$ cat src/rtl/uart_hex_sender.sv
// Formats one 64-bit capture as an ASCII hex line ("xxxxxxxx yyyyyyyy\r\n" or
// "xxxxxxxx\r\n") and pushes it into a UART TX FIFO, one character per accepted write.
module uart_hex_sender (
    input  logic        clk,
    input  logic        rst_n,
    input  logic        rdata_snd_start,
    input  logic [63:0] rdata_snd,
    input  logic        pc_print_sel,
    input  logic        abort,
    input  logic        tx_full,
    output logic [7:0]  tx_wdata,
    output logic        tx_wen,
    output logic        flushing_wq,
    output logic        snd_busy
);

    typedef enum logic [2:0] {
        S_IDLE = 3'd0,
        S_W0   = 3'd1,
        S_SP   = 3'd2,
        S_W1   = 3'd3,
        S_CR   = 3'd4,
        S_LF   = 3'd5,
        S_DONE = 3'd6
    } state_t;

    state_t      state, state_nxt;
    logic [2:0]  nib, nib_nxt;
    logic [63:0] shadow;
    logic        mode;
    logic        accept;
    logic [31:0] w0_sh, w1_sh;

    function automatic logic [7:0] hex_ascii(input logic [3:0] v);
        if (v < 4'd10)
            return 8'h30 + {4'h0, v};
        else
            return 8'h57 + {4'h0, v};
    endfunction

    // Nibble nib counts from the most significant end: shift by (7-nib)*4.
    assign w0_sh  = shadow[31:0]  >> {~nib, 2'b00};
    assign w1_sh  = shadow[63:32] >> {~nib, 2'b00};
    assign accept = (state == S_IDLE) && rdata_snd_start && !abort;

    always_ff @(posedge clk or negedge rst_n) begin
        if (!rst_n) begin
            state  <= S_IDLE;
            nib    <= 3'd0;
            shadow <= 64'd0;
            mode   <= 1'b0;
        end else begin
            state <= state_nxt;
            nib   <= nib_nxt;
            if (accept) begin
                shadow <= rdata_snd;
                mode   <= pc_print_sel;
            end
        end
    end

    always_comb begin
        state_nxt   = state;
        nib_nxt     = nib;
        tx_wen      = 1'b0;
        tx_wdata    = 8'h00;
        flushing_wq = 1'b0;
        snd_busy    = (state != S_IDLE);

        case (state)
            S_IDLE: begin
                if (accept) begin
                    state_nxt = S_W0;
                    nib_nxt   = 3'd0;
                end
            end
            S_W0: begin
                tx_wdata = hex_ascii(w0_sh[3:0]);
                tx_wen   = !tx_full;
                if (tx_wen) begin
                    if (nib == 3'd7) begin
                        nib_nxt   = 3'd0;
                        state_nxt = mode ? S_CR : S_SP;
                    end else begin
                        nib_nxt = nib + 3'd1;
                    end
                end
            end
            S_SP: begin
                tx_wdata = 8'h20;
                tx_wen   = !tx_full;
                if (tx_wen) begin
                    nib_nxt   = 3'd0;
                    state_nxt = S_W1;
                end
            end
            S_W1: begin
                tx_wdata = hex_ascii(w1_sh[3:0]);
                tx_wen   = !tx_full;
                if (tx_wen) begin
                    if (nib == 3'd7) begin
                        nib_nxt   = 3'd0;
                        state_nxt = S_CR;
                    end else begin
                        nib_nxt = nib + 3'd1;
                    end
                end
            end
            S_CR: begin
                tx_wdata = 8'h0D;
                tx_wen   = !tx_full;
                if (tx_wen)
                    state_nxt = S_LF;
            end
            S_LF: begin
                tx_wdata = 8'h0A;
                tx_wen   = !tx_full;
                if (tx_wen)
                    state_nxt = S_DONE;
            end
            S_DONE: begin
                flushing_wq = 1'b1;
                state_nxt   = S_IDLE;
            end
            default: begin
                state_nxt = S_IDLE;
                nib_nxt   = 3'd0;
            end
        endcase

        // Cancel wins over everything else: drop the line without a flush pulse.
        if (abort && (state != S_IDLE)) begin
            state_nxt   = S_IDLE;
            nib_nxt     = 3'd0;
            flushing_wq = 1'b0;
        end
    end

endmodule

$ cat config.mk
export PLATFORM = ihp-sg13g2
export DESIGN_NAME = uart_hex_sender
export DESIGN_NICKNAME = d
export VERILOG_FILES = /design/src/rtl/uart_hex_sender.sv
export SDC_FILE = /design/constraint.sdc
export NUM_CORES = 1
export LEC_CHECK = 0
export BUFFER_PORTS_ARGS = -buffer_cell sg13g2_buf_4
export CAP_MARGIN = 20
export CORE_MARGIN = 22
export CORE_UTILIZATION = 55
export DETAILED_ROUTE_END_ITERATION = 16
export PLACE_DENSITY = 0.81
export SYNTH_ARGS = -nofsm -noshare
export SYNTH_HDL_FRONTEND = slang
export SYNTH_SLANG_ARGS = --single-unit
$ cat constraint.sdc
create_clock -name clk -period 1.4 [get_ports clk]
set_clock_uncertainty 0.05 [all_clocks]
set_input_delay 0 -clock clk [delete_from_list [all_inputs] [get_ports clk]]
set_output_delay 0 -clock clk [all_outputs]
set_load 0.02 [all_outputs]
==> out/summary.txt <==
Worst setup SP type - flop
# clock sinks - 71
Power Total - 9.45 mW
clk buf depth - 2
placed inst area - 0.00779 mm^2
clock power share - 0.153
Metal3 wire length - 6.06 mm
Comb pwr share - 0.366
post-route setup slack - -0.310 ns
pre-CTS WS - 0.0399 ns
# setup viols final - 6
Synth area leaders - dfrbpq_1 (53%), mux2_1 (20%), mux4_1 (9.3%)
endpoints failing hold - 0
DR pass1 iterations - 4
Detail Route Antenna Nets - 0
synth cell count leaders - mux2_1 (74), dfrbpq_1 (71), mux4_1 (16)
area delta synth->final - 44.9%
DRC - 0
slew margin rel. - 0.898
Die ar. - 0.0235 mm^2
drt via density - 6.20
Synth area leader - dfrbpq_1
RSZ-0062 raised after global routing - true
warnings from Yosys - 1
vias in the first global route - 3192
all-layer global routing usage - 0.0881
Die W - 153 um
WL Metal2 - 8.57 mm
Max Transition Viols Final - 0
DP HPWL - 9.60 mm
first-pass GRT wire length - 22.8 mm
area of the core - 0.0115 mm^2
count leader, synth - mux2_1
Post-Syn Area - 0.00658 mm^2
Die Y - 153 um
ANT cells - 0
initial core utilization - 0.570
critical path arrival - 1.66 ns
RD Place Congestion - 0.528
Max-cap violations - 0
post-layout util - 0.826
Metal4 wire length - 831 um
CP Cell Sequence - buf_16 > mux4_1 > nand2b_1 > o21ai_1 > buf_1 > nand2b_1 > a22oi_1 > o21ai_1 > buf_4
Finished Cell Area - 0.00953 mm^2
NetSw - 2.38 mW
largest net degree at the start of global routing - 17
Finished Layout Cells - 475
H-Tree Depth - 4
DR vias - 2945
Worst Hold Class - input port to flop
Port Buf Inserts - 79
share of cells above drive strength 1 - 0.269
sequential fraction of the synthesis area - 0.529
final hold slack - 0.0445 ns
top cell type's share of synthesized area - 0.529
synthesis-stage register bit count - 71
Final period util - 1.22
top_reg_cell synth - dfrbpq_1
Max Clock Freq - 585 MHz
Cell variety after synth - 32
overflow left after global routing - 0
CTS tree - done
worst path required time - 1.35 ns
Clock transition at path regs - 0.03 ns
sequential power share - 0.481
Pint - 7.07 mW
CP Max Fanout - 8
TNS Setup - -1.48 ns
Clock Root Buffer - buf_4
critical path class - flop to primary output
clock latency on the worst-skew pair - 0.33 ns
slowest CP cell - mux4_1
CP Buf/Inv Count - 3
CTS Buf Count - 17
# Taps - 0
Switching Fraction - 0.252
Slew @ Worst Pin - 0.255 ns
Top delay family on crit path - compound AO/OA/AOI/OAI gates
post-synth net total - 333
CP peak stage delay - 0.23 ns
mean post-synth cell area - 25.0 um^2
pins over their fanout limit - 1
Layout Nets - 538
initial antenna violation count - 0
Cell Rows - 28
placed cell count - 370
status - finished, violations left
Mapped Cells - 263
Peak VDD IR - 0.0167 V
Final Critical Period - 1.71 ns
iteration-0 DRC count of the detailed router - 196
Worst Setup End Kind - primary output
failing checks - max-fanout violations, negative setup slack
power per cell area - 992 mW/mm^2
Leakage - 239 nW
# IOs - 81
WL/cell - 32.6 um
total wire length - 15.5 mm
==> cells by family after synthesis <==
family	Yosys count	synth area share
buffers and inverters	24	0.0566
and+or+nand+nor	51	0.0703
DFF	71	0.529
xor gates and xnor gates	2	0.00441
other	1	0.00110
muxes	93	0.306
AOI/OAI and AO/OA	21	0.0328
==> worst min-delay path, cell delays in order <==
cell and delay [ns]:
buf_4 0.06, nand3_1 0.07, buf_4 0.13, mux2_1 0.11
==> layout by cell type (no fill, tap or decap), types with 2 or more instances in the layout <==
| cell | instances |
|---|---|
| mux2_2 | 4 |
| dlygate4sd3_1 | 67 |
| nand2_1 | 9 |
| nor2b_1 | 4 |
| a21o_1 | 2 |
| buf_2 | 6 |
| mux2_1 | 73 |
| o21ai_1 | 13 |
| mux4_1 | 16 |
| nor2b_2 | 3 |
| nand3_1 | 3 |
| dfrbpq_2 | 3 |
| nor3_1 | 6 |
| dfrbpq_1 | 68 |
| inv_1 | 14 |
| a22oi_1 | 4 |
| buf_1 | 43 |
| buf_8 | 21 |
| nor2_1 | 5 |
| nand2b_1 | 6 |
| and2_1 | 6 |
| nor3_2 | 3 |
| xnor2_1 | 2 |
| buf_4 | 82 |
==> worst paths after layout <==
kind	to	depth (start not counted)	from	slack, ns
worst max-delay path	tx_wdata[2]	9	nib[0]$_DFFE_PN0P_	-0.31
worst min-delay path	shadow[41]$_DFFE_PN0P_	4	rdata_snd_start	0.04
worst max register to register	nib[1]$_DFFE_PN0P_	6	state[0]$_DFFE_PN0P_	0.07
worst min register to register	shadow[30]$_DFFE_PN0P_	1	shadow[30]$_DFFE_PN0P_	0.27
max in group asynchronous	shadow[54]$_DFFE_PN0P_	4	rst_n	0.62
min in group asynchronous	shadow[23]$_DFFE_PN0P_	2	rst_n	0.19
==> what timing repair did <==
item,CTS,global route
gates resized for setup,15,5
endpoints found under the hold margin,83,0
hold buffers,67,0
setup endpoints to repair,6,12
setup buffers,3,10
pin swaps,6,7
==> power by group through the flow <==
stage	Combinational (mW)	Clock, mW	Sequential (mW)
global route	3.65	1.55	4.62
CTS	3.18	1.44	4.52
floorplan	2.31	0	4.35
finish	3.46	1.45	4.54
global placement	2.85	0	4.53
detailed placement	2.93	0	4.53
==> per-layer routing <==
| metal | up-vias | track usage | share of wire |
|---|---|---|---|
| Metal5 | - | 0 | 0 |
| Metal4 | 0 | 0.00331 | 0.054 |
| Metal3 | 118 | 0.128 | 0.39 |
| Metal2 | 1378 | 0.234 | 0.55 |
| Metal1 | 1449 | - | - |
==> sequential cells by signal (all words and copies together) (netlist names) <==
register,cells
shadow,64
nib,3
state,3
mode,1
==> cell type report <==
type / instances / area (um^2)
Inverter: 7 / 52.6
Sequential cell: 71 / 3480
Multi-Input combinational cell: 167 / 2740
Clock buffer: 17 / 392
Tie cell: 1 / 7.26
Clock inverter: 9 / 49.0
Fill cell: 345 / 2000
Timing Repair Buffer: 203 / 2800
Power figures use the tool's default switching activity.
